$ cat src/rtl/timer_top_if.sv
// APB slave bus bundle for the timer: handshake, address/data and response lines.
interface timer_top_if #(
    parameter int ADDR_WIDTH = 8,
    parameter int DATA_WIDTH = 8
);
    logic                  PSEL;
    logic                  PWRITE;
    logic                  PENABLE;
    logic [ADDR_WIDTH-1:0] PADDR;
    logic [DATA_WIDTH-1:0] PWDATA;
    logic [DATA_WIDTH-1:0] PRDATA;
    logic                  PREADY;
    logic                  PSLVERR;

    modport master (
        output PSEL, PWRITE, PENABLE, PADDR, PWDATA,
        input  PRDATA, PREADY, PSLVERR
    );

    modport slave (
        input  PSEL, PWRITE, PENABLE, PADDR, PWDATA,
        output PRDATA, PREADY, PSLVERR
    );
endinterface

$ cat src/rtl/timer_top.sv
// 8-bit programmable up/down timer with prescaler, reload register and sticky
// wrap flags, controlled through a zero-wait-state APB slave.
module timer_top #(
    parameter int ADDR_WIDTH = 8,
    parameter int DATA_WIDTH = 8
) (
    input  logic       PCLK,
    input  logic       PRESET,
    timer_top_if.slave apb,
    output logic       TMR_OVF,
    output logic       TMR_URF
);
    localparam logic [DATA_WIDTH-1:0] TCR_MASK = DATA_WIDTH'(8'hB3);
    localparam int TCR_LOAD = 7;
    localparam int TCR_DIR  = 5;
    localparam int TCR_EN   = 4;

    typedef enum logic [1:0] {
        REG_TDR  = 2'd0,
        REG_TCR  = 2'd1,
        REG_TSR  = 2'd2,
        REG_TCNT = 2'd3
    } reg_sel_e;

    logic [DATA_WIDTH-1:0] tdr_q, tdr_d;
    logic [DATA_WIDTH-1:0] tcr_q, tcr_d;
    logic [DATA_WIDTH-1:0] tcnt_q, tcnt_d;
    logic                  tsr_ovf_q, tsr_ovf_d;
    logic                  tsr_udf_q, tsr_udf_d;
    logic [3:0]            presc_q, presc_d;
    logic [3:0]            presc_prev_q, presc_prev_d;
    logic                  load_prev_q, load_prev_d;

    logic                  addr_hit;
    reg_sel_e              reg_sel;
    logic                  wr_en;
    logic                  tdr_wr, tcr_wr, tsr_wr;
    logic                  load_req;
    logic                  tick;
    logic                  count_go;
    logic                  ovf_set, udf_set;
    logic [1:0]            tsr_clr;
    logic [DATA_WIDTH-1:0] rd_data;

    assign apb.PREADY = 1'b1;

    always_comb begin
        addr_hit = (apb.PADDR[ADDR_WIDTH-1:2] == '0);
        reg_sel  = reg_sel_e'(apb.PADDR[1:0]);
        wr_en    = apb.PSEL & apb.PENABLE & apb.PWRITE & apb.PREADY;
        tdr_wr   = wr_en & addr_hit & (reg_sel == REG_TDR);
        tcr_wr   = wr_en & addr_hit & (reg_sel == REG_TCR);
        tsr_wr   = wr_en & addr_hit & (reg_sel == REG_TSR);
    end

    always_comb begin
        rd_data = '0;
        if (apb.PSEL && !apb.PWRITE && addr_hit) begin
            unique case (reg_sel)
                REG_TDR:  rd_data = tdr_q;
                REG_TCR:  rd_data = tcr_q;
                REG_TSR:  rd_data = DATA_WIDTH'({tsr_udf_q, tsr_ovf_q});
                REG_TCNT: rd_data = tcnt_q;
                default:  rd_data = '0;
            endcase
        end
        apb.PRDATA  = rd_data;
        apb.PSLVERR = apb.PSEL & apb.PENABLE & ~addr_hit;
    end

    always_comb begin
        tdr_d        = tdr_wr ? apb.PWDATA : tdr_q;
        tcr_d        = tcr_wr ? (apb.PWDATA & TCR_MASK) : tcr_q;
        load_prev_d  = tcr_q[TCR_LOAD];
        presc_d      = presc_q + 4'd1;
        presc_prev_d = presc_q;

        // Edge detect on the whole prescaler history so switching cks never fakes a tick.
        tick     = presc_q[tcr_q[1:0]] & ~presc_prev_q[tcr_q[1:0]];
        load_req = tdr_wr | (tcr_q[TCR_LOAD] & ~load_prev_q);
        count_go = tick & tcr_q[TCR_EN] & ~tcr_q[TCR_LOAD] & ~load_req;
        ovf_set  = count_go & ~tcr_q[TCR_DIR] & (tcnt_q == '1);
        udf_set  = count_go &  tcr_q[TCR_DIR] & (tcnt_q == '0);

        tcnt_d = tcnt_q;
        if (load_req) begin
            tcnt_d = tdr_d;
        end else if (count_go) begin
            tcnt_d = tcr_q[TCR_DIR] ? tcnt_q - DATA_WIDTH'(1) : tcnt_q + DATA_WIDTH'(1);
        end

        // A set in the same cycle as a write-1-clear leaves the flag set.
        tsr_clr   = tsr_wr ? apb.PWDATA[1:0] : 2'b00;
        tsr_ovf_d = ovf_set | (tsr_ovf_q & ~tsr_clr[0]);
        tsr_udf_d = udf_set | (tsr_udf_q & ~tsr_clr[1]);
    end

    always_ff @(posedge PCLK) begin
        if (PRESET) begin
            tdr_q        <= '0;
            tcr_q        <= '0;
            tcnt_q       <= '0;
            tsr_ovf_q    <= 1'b0;
            tsr_udf_q    <= 1'b0;
            presc_q      <= '0;
            presc_prev_q <= '0;
            load_prev_q  <= 1'b0;
        end else begin
            tdr_q        <= tdr_d;
            tcr_q        <= tcr_d;
            tcnt_q       <= tcnt_d;
            tsr_ovf_q    <= tsr_ovf_d;
            tsr_udf_q    <= tsr_udf_d;
            presc_q      <= presc_d;
            presc_prev_q <= presc_prev_d;
            load_prev_q  <= load_prev_d;
        end
    end

    assign TMR_OVF = tsr_ovf_q;
    assign TMR_URF = tsr_udf_q;
endmodule

$ cat src/flat_wrapper.sv
// flat-port wrapper written by rule: the top's interface ports become plain ports
module timer_top_flat 
#(
    parameter int ADDR_WIDTH = 8,
    parameter int DATA_WIDTH = 8
)
  (PCLK, PRESET, TMR_OVF, TMR_URF, apb_PSEL, apb_PWRITE, apb_PENABLE, apb_PADDR, apb_PWDATA, apb_PRDATA, apb_PREADY, apb_PSLVERR);
  timer_top_if #(.ADDR_WIDTH(ADDR_WIDTH), .DATA_WIDTH(DATA_WIDTH)) apb_i ();
  input  logic PCLK;
  input  logic PRESET;
  output logic TMR_OVF;
  output logic TMR_URF;
  input wire logic [$bits(apb_i.PSEL)-1:0] apb_PSEL;
  input wire logic [$bits(apb_i.PWRITE)-1:0] apb_PWRITE;
  input wire logic [$bits(apb_i.PENABLE)-1:0] apb_PENABLE;
  input wire logic [$bits(apb_i.PADDR)-1:0] apb_PADDR;
  input wire logic [$bits(apb_i.PWDATA)-1:0] apb_PWDATA;
  output wire logic [$bits(apb_i.PRDATA)-1:0] apb_PRDATA;
  output wire logic [$bits(apb_i.PREADY)-1:0] apb_PREADY;
  output wire logic [$bits(apb_i.PSLVERR)-1:0] apb_PSLVERR;
  assign apb_i.PSEL = apb_PSEL;
  assign apb_i.PWRITE = apb_PWRITE;
  assign apb_i.PENABLE = apb_PENABLE;
  assign apb_i.PADDR = apb_PADDR;
  assign apb_i.PWDATA = apb_PWDATA;
  assign apb_PRDATA = apb_i.PRDATA;
  assign apb_PREADY = apb_i.PREADY;
  assign apb_PSLVERR = apb_i.PSLVERR;
  timer_top #(.ADDR_WIDTH(ADDR_WIDTH), .DATA_WIDTH(DATA_WIDTH)) u_core (.PCLK(PCLK), .PRESET(PRESET), .apb(apb_i), .TMR_OVF(TMR_OVF), .TMR_URF(TMR_URF));
endmodule
$ cat config.mk
export PLATFORM = asap7
export DESIGN_NAME = timer_top_flat
export DESIGN_NICKNAME = d
export VERILOG_FILES = /design/src/rtl/timer_top_if.sv /design/src/rtl/timer_top.sv /design/src/flat_wrapper.sv
export SDC_FILE = /design/constraint.sdc
export NUM_CORES = 1
export LEC_CHECK = 0
export BUFFER_PORTS_ARGS = -buffer_cell BUFx4_ASAP7_75t_R
export CAP_MARGIN = 10
export CORE_MARGIN = 1.5
export CORE_UTILIZATION = 50
export CORNER = WC
export CTS_CLUSTER_DIAMETER = 25
export CTS_CLUSTER_SIZE = 40
export DETAILED_ROUTE_END_ITERATION = 10
export PLACE_DENSITY = 0.71
export SLEW_MARGIN = 10
export SYNTH_ARGS = -nofsm -noshare
export SYNTH_HDL_FRONTEND = slang
export SYNTH_SLANG_ARGS = --single-unit
$ cat constraint.sdc
# times in ps, capacitances in fF
create_clock -name PCLK -period 1310 [get_ports PCLK]
set_input_delay 65.5 -clock PCLK [delete_from_list [all_inputs] [get_ports PCLK]]
set_output_delay 65.5 -clock PCLK [all_outputs]
set_load 1 [all_outputs]
==> flow_metrics.env, run 1 <==
export IMPL_power_density_nw_per_um2=1570
export IMPL_clk_latency_ps=80
export IMPL_netlist_area_leader_share_pct=32.1
export IMPL_reg2reg_to="u_core.tcnt_q[6]$_SDFFE_PP0P_"
export IMPL_yosysWarnings=1
export IMPL_synth_top_area_cell="DFFHQNx1"
export IMPL_cts_hold_buf=0
export IMPL_cts_resized=0
export IMPL_finalPower_uw=52.2
export IMPL_status="finished, final reports clean"
export IMPL_syn_nets=260
export IMPL_post_cts_setup_buffers=0
export IMPL_ys_seq_area_share_pct=32.1
export IMPL_hpwlAfterDp_um=414
export IMPL_worstPathRequired_ps=1386
export IMPL_synth_cell_types=29
export IMPL_setup_violations=0
export IMPL_num_antenna_cells=0
export IMPL_htreeDepth=2
export IMPL_ys_flop_type="DFFHQNx1"
export IMPL_synthTopCellsByArea="DFFHQNx1, NAND2x1, OA211x2"
export IMPL_clockBufferDepth=2
export IMPL_fin_skew_ps=9.21
export IMPL_synth_top_cells_by_count="DFFHQNx1, NAND2x1, INVx1"
export IMPL_crit_start="u_core.tcr_q[5]$_SDFFE_PP0P_"
export IMPL_grt_max_degree=20
export IMPL_overflow=0
export IMPL_synth_cells=238
export IMPL_cap_violations=0
export IMPL_crit_type="reg2reg"
export IMPL_rr_worst_depth=7
export IMPL_drt_wl_total_um=559
export IMPL_synthArstFlopShare_pct=0
export IMPL_wl_m4_um=58
export IMPL_worst_slew_pin_slew_ps=193
export IMPL_worstSetupEndpoint="u_core.tcnt_q[6]$_SDFFE_PP0P_"
export IMPL_max_freq_mhz=1790
export IMPL_hold_violations=0
export IMPL_netlist_area_um2=29.1
export IMPL_grt_pass1_wl_um=870
export IMPL_grt_pass1_vias=1797
export IMPL_routedWlPerCell_um=1.81
export IMPL_die_area_um2=113
export IMPL_ir_drop_uv=517
export IMPL_max_slew_margin_pct=39.8
export IMPL_rsz0062_at_grt="false"
export IMPL_m2_length_um=249
export IMPL_whs_ps=28.3
export IMPL_cp_cell_sequence="INVx1, FAx1, AND4x1, OA21x2, AO21x1, XNOR2x2, AO222x2"
export IMPL_setup_tns_ps=0
export IMPL_slowest_stage="DFFHQNx1"
export IMPL_cts_sinks=32
export IMPL_initial_core_util_pct=52.8
export IMPL_p_leak_uw=0.483
export IMPL_die_w_um=10.6
export IMPL_stdcell_count=308
export IMPL_p_sw_share_pct=21.4
export IMPL_endpoint_kind="flop"
export IMPL_grt_usage_pct=6.13
export IMPL_synth_avg_cell_area_um2=0.122
export IMPL_fill_cells=320
export IMPL_p_int_uw=40.5
export IMPL_p_sw_uw=11.2
export IMPL_rrSetupSlack_ps=752
export IMPL_pwr_share_comb_pct=8.4
export IMPL_cp_slowest_stage_delay_ps=156
export IMPL_post_route_util_pct=60.3
export IMPL_synth_most_common_cell="DFFHQNx1"
export IMPL_hold_class="in2reg"
export IMPL_worstPathArrival_ps=634
export IMPL_nets=275
export IMPL_min_period_over_period_pct=42.6
export IMPL_min_period_ps=558
export IMPL_portBuffers=31
export IMPL_worstPathMaxFanout=14
export IMPL_drtAntennaViolNets=0
export IMPL_drive_above_1_share_pct=39.0
export IMPL_initialDrtViolationCount=34
export IMPL_fp_dieH_um=10.6
export IMPL_cts_tree="done"
export IMPL_coreArea_um2=55.1
export IMPL_p_clk_share_pct=46.9
export IMPL_rows=27
export IMPL_m3_length_um=239
export IMPL_ios=33
export IMPL_num_vias=2017
export IMPL_cts_buffers=5
export IMPL_viasPerCell=6.55
export IMPL_r2r_start="u_core.tcr_q[5]$_SDFFE_PP0P_"
export IMPL_root_buffer="BUFx2"
export IMPL_worst_setup_hold_path_clk_slew_ps=58
export IMPL_dp_cells=300
export IMPL_cp_start_kind="flop"
export IMPL_place_congestion=0.512
export IMPL_report_final_slew_viol_count=0
export IMPL_power_frac_seq_pct=44.7
export IMPL_area_growth_pct=14.2
export IMPL_dr_pass1_iters=3
export IMPL_ys_ff_latch=32
export IMPL_drc=0
[cell type report]
class	instances	area, µm²	area share (%)
tap	54	1.57	4.74
sequential	32	9.33	28.1
inverter	23	1.01	3.03
clock inverter	1	0.102	0.307
timing repair buffer	31	3.16	9.53
clock buffer	7	1.24	3.73
multi-input combinational	159	16.8	50.4
tie	1	0.0437	0.132
[flip-flops by register name (all words and copies together) (netlist names)]
signal / cells
u_core.tcnt_q: 8
u_core.tdr_q: 8
u_core.tcr_q: 5
u_core.presc_prev_d: 4
u_core.presc_prev_q: 4
u_core.TMR_OVF: 1
u_core.TMR_URF: 1
u_core.load_prev_q: 1
[layer usage]
layer  GRT usage [%]  share of wire, %
M7                 0                 0
M6                 0                 0
M5              1.75               2.1
M4              2.06                10
M3              10.9                43
M2              15.2                45
[worst min-delay path by stage]
stage | start | endpoint | slack [ps] | cells after the start
5_1_grt | PRESET | u_core.presc_prev_q[1]$_SDFF_PP0_ | 25 | 2
2_1_floorplan | u_core.presc_prev_d[3]$_SDFF_PP0_ | u_core.presc_prev_q[3]$_SDFF_PP0_ | 78 | 1
4_1_cts | PRESET | u_core.TMR_OVF$_SDFF_PP0_ | 28 | 2
3_5_place_dp | u_core.presc_prev_d[3]$_SDFF_PP0_ | u_core.presc_prev_q[3]$_SDFF_PP0_ | 80 | 1
3_3_place_gp | u_core.presc_prev_d[3]$_SDFF_PP0_ | u_core.presc_prev_q[3]$_SDFF_PP0_ | 79 | 1
6_report | PRESET | u_core.TMR_OVF$_SDFF_PP0_ | 28 | 2
[power groups by stage]
stage	logic [µW]	registers, µW	clock network (µW)
global route	4.59	23.4	25.4
global placement	4.39	24.3	0
floorplan	2.84	24.3	0
CTS	4.40	23.3	24.6
finish	4.39	23.3	24.5
detailed placement	4.39	24.3	0
[kinds of logic (layout without fill, tap and decap cells)]
group                    Yosys count  in the layout  share of synthesized area, %
flip-flops                        32             32                          32.1
buffers and inverters             46             62                          10.1
AO/OA/AOI/OAI                     53             53                          21.0
other                              1              1                         0.150
AND/OR/NAND/NOR                   92             92                          28.7
XOR/XNOR                          13             13                          7.17
adder cells (fa/ha/maj)            1              1                         0.702
[cells in the final DEF (no fill, tap or decap), drive strengths merged, types with 3 or more instances in the layout]
| cell | n |
|---|---|
| AO21 | 11 |
| OA211 | 16 |
| NAND2 | 24 |
| OR3 | 6 |
| NOR2 | 18 |
| OR4 | 9 |
| INV | 24 |
| AND4 | 7 |
| OA21 | 12 |
| XNOR2 | 9 |
| AND2 | 14 |
| AND3 | 10 |
| AOI21 | 4 |
| BUF | 38 |
| XOR2 | 4 |
| OAI22 | 3 |
| DFFHQN | 32 |
[per-stage QoR]
stage	instance area (µm²)	setup slack, ps
after floorplan	29.1	851
after global placement	31.9	773
after detailed placement	31.9	765
after CTS	33.2	757
after global routing	33.2	737
final	33.2	752
[worst max-delay path, delay by kind of cell (launching register included)]
family | cells | cell delay (ps)
AO/OA/AOI/OAI | 3 | 120
XOR/XNOR | 1 | 54
adder cells (fa/ha/maj) | 1 | 88
buffers and inverters | 1 | 72
flip-flops | 1 | 156
AND/OR/NAND/NOR | 1 | 63
Power figures use the tool's default switching activity.
==> run 2: changes to the inputs <==
--- a/config.mk
+++ b/config.mk
@@ -5,6 +5,7 @@
 export SDC_FILE = /design/constraint.sdc
 export NUM_CORES = 1
 export LEC_CHECK = 0
+export ABC_AREA = 1
 export BUFFER_PORTS_ARGS = -buffer_cell BUFx4_ASAP7_75t_R
 export CAP_MARGIN = 10
 export CORE_MARGIN = 1.5
@@ -13,7 +14,7 @@
 export CTS_CLUSTER_DIAMETER = 25
 export CTS_CLUSTER_SIZE = 40
 export DETAILED_ROUTE_END_ITERATION = 10
-export PLACE_DENSITY = 0.71
+export PLACE_DENSITY = 0.7
 export SLEW_MARGIN = 10
 export SYNTH_ARGS = -nofsm -noshare
 export SYNTH_HDL_FRONTEND = slang
==> constraint.sdc (replaced) <==
# times in ps, capacitances in fF
create_clock -name PCLK -period 520 [get_ports PCLK]
set_input_delay 26 -clock PCLK [delete_from_list [all_inputs] [get_ports PCLK]]
set_output_delay 26 -clock PCLK [all_outputs]
set_load 1 [all_outputs]
==> flow_metrics.env, run 2 <==
export IMPL_drtAntennaViolNets=0
export IMPL_dr_pass1_iters=2
export IMPL_drt_wl_total_um=685
export IMPL_synth_top_area_cell="DFFHQNx1"
export IMPL_yosysWarnings=1
export IMPL_hold_depth=3
export IMPL_place_congestion=0.580
export IMPL_min_period_over_period_pct=80.1
export IMPL_die_area_um2=127
export IMPL_ys_flop_type="DFFHQNx1"
export IMPL_max_slew_margin_pct=45.1
export IMPL_endpoint_kind="flop"
export IMPL_initialDrtViolationCount=32
export IMPL_setup_tns_ps=0
export IMPL_synth_most_common_cell="NOR2x1"
export IMPL_m4_usage_pct=1.57
export IMPL_min_period_ps=417
export IMPL_cts_tree="done"
export IMPL_hold_class="in2reg"
export IMPL_clk_latency_ps=79
export IMPL_stdcell_count=371
export IMPL_grt_max_degree=20
export IMPL_top_regs="u_core.tcnt_q (8), u_core.tdr_q (8), u_core.tcr_q (5)"
export IMPL_hpwlAfterDp_um=549
export IMPL_synthTopCellsByArea="DFFHQNx1, NOR2x1, OAI21x1"
export IMPL_drc=0
export IMPL_ys_ff_latch=32
export IMPL_fin_skew_ps=8.07
export IMPL_netlist_area_leader_share_pct=27.4
export IMPL_p_leak_uw=0.545
export IMPL_nets=332
export IMPL_hp_start="apb_PWDATA[5]"
export IMPL_max_freq_mhz=2400
export IMPL_clockBufferDepth=2
export IMPL_rrSetupSlack_ps=103
export IMPL_viasPerCell=6.41
export IMPL_worstPathMaxFanout=12
export IMPL_grt_busiest_layer="M2"
export IMPL_rsz0062_at_grt="false"
export IMPL_ys_seq_area_share_pct=27.4
export IMPL_cp_start_kind="flop"
export IMPL_ios=33
export IMPL_use_m2_pct=15.5
export IMPL_synth_top_cells_by_count="NOR2x1, DFFHQNx1, INVx1"
export IMPL_synth_cell_types=31
export IMPL_report_final_slew_viol_count=0
export IMPL_p_clk_share_pct=42.1
export IMPL_pwr_share_comb_pct=9.7
export IMPL_worst_setup_hold_path_clk_slew_ps=51
export IMPL_dpl_cell_area_um2=38.0
export IMPL_reg2reg_to="u_core.tcnt_q[7]$_SDFFE_PP0P_"
export IMPL_die_w_um=11.2
export IMPL_rr_worst_depth=9
export IMPL_coreArea_um2=66.5
export IMPL_crit_start="u_core.tcr_q[5]$_SDFFE_PP0P_"
export IMPL_synthArstFlopShare_pct=0
export IMPL_crit_type="reg2reg"
export IMPL_p_sw_uw=28.6
export IMPL_p_int_uw=92.4
export IMPL_rows=30
export IMPL_grt_usage_pct=6.95
export IMPL_worst_slew_pin_slew_ps=176
export IMPL_num_vias=2379
export IMPL_use_m3_pct=14.1
export IMPL_power_density_nw_per_um2=3090
export IMPL_hold_violations=0
export IMPL_grt_pass1_vias=2335
export IMPL_power_frac_seq_pct=48.2
export IMPL_drive_above_1_share_pct=35.0
export IMPL_worstPathRequired_ps=583
export IMPL_fp_dieH_um=11.2
export IMPL_htreeDepth=2
export IMPL_synth_cells=281
export IMPL_cts_buffers=5
export IMPL_overflow=0
export IMPL_root_buffer="BUFx2"
export IMPL_final_common_cell="NOR2x1"
export IMPL_r2r_start="u_core.tcr_q[5]$_SDFFE_PP0P_"
export IMPL_setup_violations=0
export IMPL_p_sw_share_pct=23.5
export IMPL_portBuffers=31
export IMPL_area_growth_pct=15.5
export IMPL_syn_nets=303
export IMPL_min_to="u_core.tdr_q[5]$_SDFF_PP0_"
export IMPL_fill_cells=381
export IMPL_routedWlPerCell_um=1.85
export IMPL_dp_cells=360
export IMPL_ir_drop_uv=1270
export IMPL_fin_area_um2=39.3
export IMPL_cap_violations=0
export IMPL_grt_pass1_wl_mm=1.10
export IMPL_synth_avg_cell_area_um2=0.121
export IMPL_cts_sinks=32
export IMPL_status="finished, final reports clean"
export IMPL_num_antenna_cells=0
export IMPL_final_cell_mix="NOR2x1, INVx1, DFFHQNx1"
export IMPL_netlist_area_um2=34.0
export IMPL_worstPathArrival_ps=479
export IMPL_initial_core_util_pct=51.2
run 2: layout make-up:
class | count | area (µm²) | area share [%]
clock buffers | 7 | 1.01 | 2.56
clock inverters | 1 | 0.0729 | 0.186
inverters | 37 | 1.76 | 4.49
multi-input cells | 198 | 21.9 | 55.7
flip-flops and latches | 32 | 9.33 | 23.7
well taps | 60 | 1.75 | 4.45
tie cells | 1 | 0.0437 | 0.111
repair buffers | 35 | 3.46 | 8.79
run 2: per-layer routing:
| layer | part of all wire [%] | wire, µm |
|---|---|---|
| M2 | 39 | 264 |
| M3 | 49 | 339 |
| M4 | 7.3 | 50 |
| M5 | 4.4 | 30 |
| M6 | 0 | 0 |
| M7 | 0 | 0 |
run 2: cell families after synthesis:
kind of cell / count (synthesis) / share of synthesized area [%]
and+or+nand+nor: 115 / 35.2
AOI/OAI and AO/OA: 71 / 23.3
buffers and inverters: 50 / 8.14
DFF: 32 / 27.4
xor gates and xnor gates: 11 / 5.19
adders and majority gates: 1 / 0.600
other: 1 / 0.129
run 2: power by group through the flow:
stage          clock, µW  combinational [µW]  sequential (µW)
2_1_floorplan          0                6.67             61.0
3_3_place_gp           0                11.5             61.1
3_5_place_dp           0                11.6             61.1
4_1_cts             51.5                11.8             58.6
5_1_grt             53.0                12.5             58.6
6_report            51.1                11.8             58.6
run 2: worst max path at each step:
stage,depth (start not counted),end
floorplan,8,u_core.tcnt_q[4]$_SDFFE_PP0P_
global placement,9,u_core.tcnt_q[7]$_SDFFE_PP0P_
detailed placement,9,u_core.tcnt_q[7]$_SDFFE_PP0P_
CTS,8,u_core.tcnt_q[4]$_SDFFE_PP0P_
global route,9,u_core.tcnt_q[7]$_SDFFE_PP0P_
finish,9,u_core.tcnt_q[7]$_SDFFE_PP0P_
run 2: what timing repair did:
item                      in CTS  in global routing
hold buffers                   2                  1
hold endpoints to repair      11                  1
resized for setup              0                  0
setup buffers                  0                  0
run 2: stage by stage:
step	total power, µW	hold WS [ps]	utilization, %	worst slack, ps
2_1_floorplan	67.7	47.1	-	138
3_3_place_gp	72.6	87.8	57.1	109
3_5_place_dp	72.7	87.0	57.1	107
4_1_cts	122	1.32	59.0	103
5_1_grt	124	0.348	59.1	83.1
6_report	121	2.58	59.1	103
run 2: worst max-delay path, cell delays in order (launching register included):
cell and delay [ps]:
DFFHQNx1 95, BUFx2 69, XOR2x2 58, INVx1 30, NOR2x1 35, NAND2x1 24, OAI21x1 18, NOR2x1 24
NOR3x1 24, NOR2x1 21
==> run 3: changes to the inputs <==
--- a/config.mk
+++ b/config.mk
@@ -14,7 +14,7 @@
 export CTS_CLUSTER_DIAMETER = 25
 export CTS_CLUSTER_SIZE = 40
 export DETAILED_ROUTE_END_ITERATION = 10
-export PLACE_DENSITY = 0.7
+export PLACE_DENSITY = 0.73
 export SLEW_MARGIN = 10
 export SYNTH_ARGS = -nofsm -noshare
 export SYNTH_HDL_FRONTEND = slang
==> constraint.sdc (replaced) <==
# times in ps, capacitances in fF
create_clock -name PCLK -period 379 [get_ports PCLK]
set_input_delay 18.95 -clock PCLK [delete_from_list [all_inputs] [get_ports PCLK]]
set_output_delay 18.95 -clock PCLK [all_outputs]
set_load 1 [all_outputs]
==> flow_metrics.env, run 3 (synthesized netlist as in run 2, its figures left out) <==
export IMPL_cts_buffers=5
export IMPL_final_common_cell="BUFx2"
export IMPL_viasPerCell=6.08
export IMPL_worstPathArrival_ps=450
export IMPL_p_clk_share_pct=42.1
export IMPL_routedWlPerCell_um=1.66
export IMPL_die_w_um=11.2
export IMPL_num_vias=2537
export IMPL_r2r_start="u_core.tcnt_q[0]$_SDFFE_PP0P_"
export IMPL_final_cell_mix="BUFx2, NOR2x1, DFFHQNx1"
export IMPL_rrSetupSlack_ps=-8
export IMPL_ir_drop_uv=1460
export IMPL_fin_ws_ps=-7.67
export IMPL_grt_usage_pct=7.08
export IMPL_hold_depth=5
export IMPL_die_area_um2=127
export IMPL_post_place_ws_ps=-7.41
export IMPL_rsz0062_at_grt="true"
export IMPL_top_regs="u_core.tcnt_q (8), u_core.tdr_q (8), u_core.tcr_q (5)"
export IMPL_place_congestion=0.564
export IMPL_crit_type="reg2reg"
export IMPL_grt_pass1_wl_mm=1.13
export IMPL_worstPathRequired_ps=443
export IMPL_max_slew_margin_pct=48.7
export IMPL_max_freq_mhz=2590
export IMPL_cp_start_kind="flop"
export IMPL_endpoint_kind="flop"
export IMPL_status="finished, violations left"
export IMPL_reg2reg_to="u_core.tcnt_q[4]$_SDFFE_PP0P_"
export IMPL_nets=378
export IMPL_cp_slowest_stage_delay_ps=93
export IMPL_violations="negative setup slack"
export IMPL_setup_violations=3
export IMPL_fin_skew_ps=8.49
export IMPL_p_sw_uw=40.3
export IMPL_rows=30
export IMPL_slowest_stage="DFFHQNx1"
export IMPL_min_period_ps=387
export IMPL_power_frac_seq_pct=47.5
export IMPL_p_leak_uw=0.642
export IMPL_initial_core_util_pct=51.2
export IMPL_drive_above_1_share_pct=44.8
export IMPL_grt_max_degree=19
export IMPL_initialDrtViolationCount=24
export IMPL_hold_violations=0
export IMPL_worstPathMaxFanout=3
export IMPL_clockBufferDepth=2
export IMPL_drtAntennaViolNets=0
export IMPL_min_to="u_core.tcnt_q[3]$_SDFFE_PP0P_"
export IMPL_clk_latency_ps=81
export IMPL_drc=0
export IMPL_fin_area_um2=43.3
export IMPL_coreArea_um2=66.5
export IMPL_report_final_slew_viol_count=0
export IMPL_overflow=0
export IMPL_pwr_share_comb_pct=10.4
export IMPL_m2_length_um=268
export IMPL_wl_m4_um=52
export IMPL_num_antenna_cells=0
export IMPL_grt_pass1_vias=2457
export IMPL_dr_pass1_iters=3
export IMPL_dpl_cell_area_um2=40.0
export IMPL_worst_slew_pin_slew_ps=164
export IMPL_area_growth_pct=27.3
export IMPL_cts_sinks=32
export IMPL_min_period_over_period_pct=102
export IMPL_post_route_util_pct=65.1
export IMPL_p_int_uw=128
export IMPL_hold_class="in2reg"
export IMPL_finalPower_uw=169
export IMPL_m3_length_um=345
export IMPL_drt_wl_total_um=691
export IMPL_worst_setup_hold_path_clk_slew_ps=57
export IMPL_portBuffers=31
export IMPL_rr_worst_depth=9
export IMPL_hpwlAfterDp_um=551
export IMPL_fp_dieH_um=11.2
export IMPL_cts_tree="done"
export IMPL_root_buffer="BUFx2"
export IMPL_cp_cell_sequence="BUFx3, INVx2, FAx1, INVx1, AND2x2, AO21x1, XOR2x2, NAND2x2, AOI21x1"
export IMPL_power_density_nw_per_um2=3900
export IMPL_ios=33
export IMPL_htreeDepth=2
export IMPL_hp_start="apb_PWDATA[3]"
export IMPL_cap_violations=0
export IMPL_p_sw_share_pct=23.9
-- run 3: worst max-delay path: cells and delay by family, from the launching register on --
family	cells	cell delay, ps
and+or+nand+nor	2	55
xor gates and xnor gates	1	55
AOI/OAI and AO/OA	2	54
buffers and inverters	3	69
adders and majority gates	1	42
DFF	1	93
-- run 3: worst max path at each step --
stage / start / end / slack (ps) / cells after the start
6_report: u_core.tcnt_q[0]$_SDFFE_PP0P_ / u_core.tcnt_q[4]$_SDFFE_PP0P_ / -8 / 9
5_1_grt: u_core.tcr_q[0]$_SDFFE_PP0P_ / u_core.tcnt_q[1]$_SDFFE_PP0P_ / -21 / 9
4_1_cts: u_core.tcr_q[0]$_SDFFE_PP0P_ / u_core.tcnt_q[1]$_SDFFE_PP0P_ / -8 / 9
3_5_place_dp: u_core.tcr_q[0]$_SDFFE_PP0P_ / u_core.tcnt_q[7]$_SDFFE_PP0P_ / -7 / 8
3_3_place_gp: u_core.tcr_q[0]$_SDFFE_PP0P_ / u_core.tcnt_q[7]$_SDFFE_PP0P_ / -0.8 / 8
2_1_floorplan: u_core.tcr_q[5]$_SDFFE_PP0P_ / u_core.tcnt_q[4]$_SDFFE_PP0P_ / -3 / 8
-- run 3: final cells by class --
class                   count  area, µm²
tie cells                   1     0.0437
clock inverters             1     0.0729
fillers                   370       23.2
multi-input cells         198       22.1
well taps                  60       1.75
inverters                  37       1.78
repair buffers             81       7.20
clock buffers               7       1.01
flip-flops and latches     32       9.33
-- run 3: power groups by stage --
stage / clock network (µW) / logic [µW] / registers, µW
final: 71.1 / 17.5 / 80.2
after global routing: 73.9 / 18.3 / 80.3
after CTS: 71.5 / 17.5 / 80.2
after detailed placement: 0 / 16.5 / 83.6
after global placement: 0 / 16.4 / 83.6
after floorplan: 0 / 9.01 / 83.7
-- run 3: metrics by stage --
stage               cells  TNS [ps]  hold WS (ps)
floorplan             281     -2.58          40.1
global placement      386    -0.833          81.0
detailed placement    386     -15.0          82.9
CTS                   405     -20.7          5.24
global route          417      -140          4.89
finish                417     -15.8          6.70
-- run 3: routing by layer --
metal / global-route usage (%) / part of all wire, %
M7: 0 / 0
M6: 0 / 0
M5: 2.29 / 3.5
M4: 2.02 / 7.5
M3: 14.4 / 50
M2: 15.6 / 39
-- run 3: timing repair --
action	in CTS	in global routing
endpoints found under the setup margin	12	13
endpoints found under the hold margin	6	0
resized for setup	7	4
setup buffers	5	12
hold buffers	6	0
pin swaps	5	12
cloned	0	0
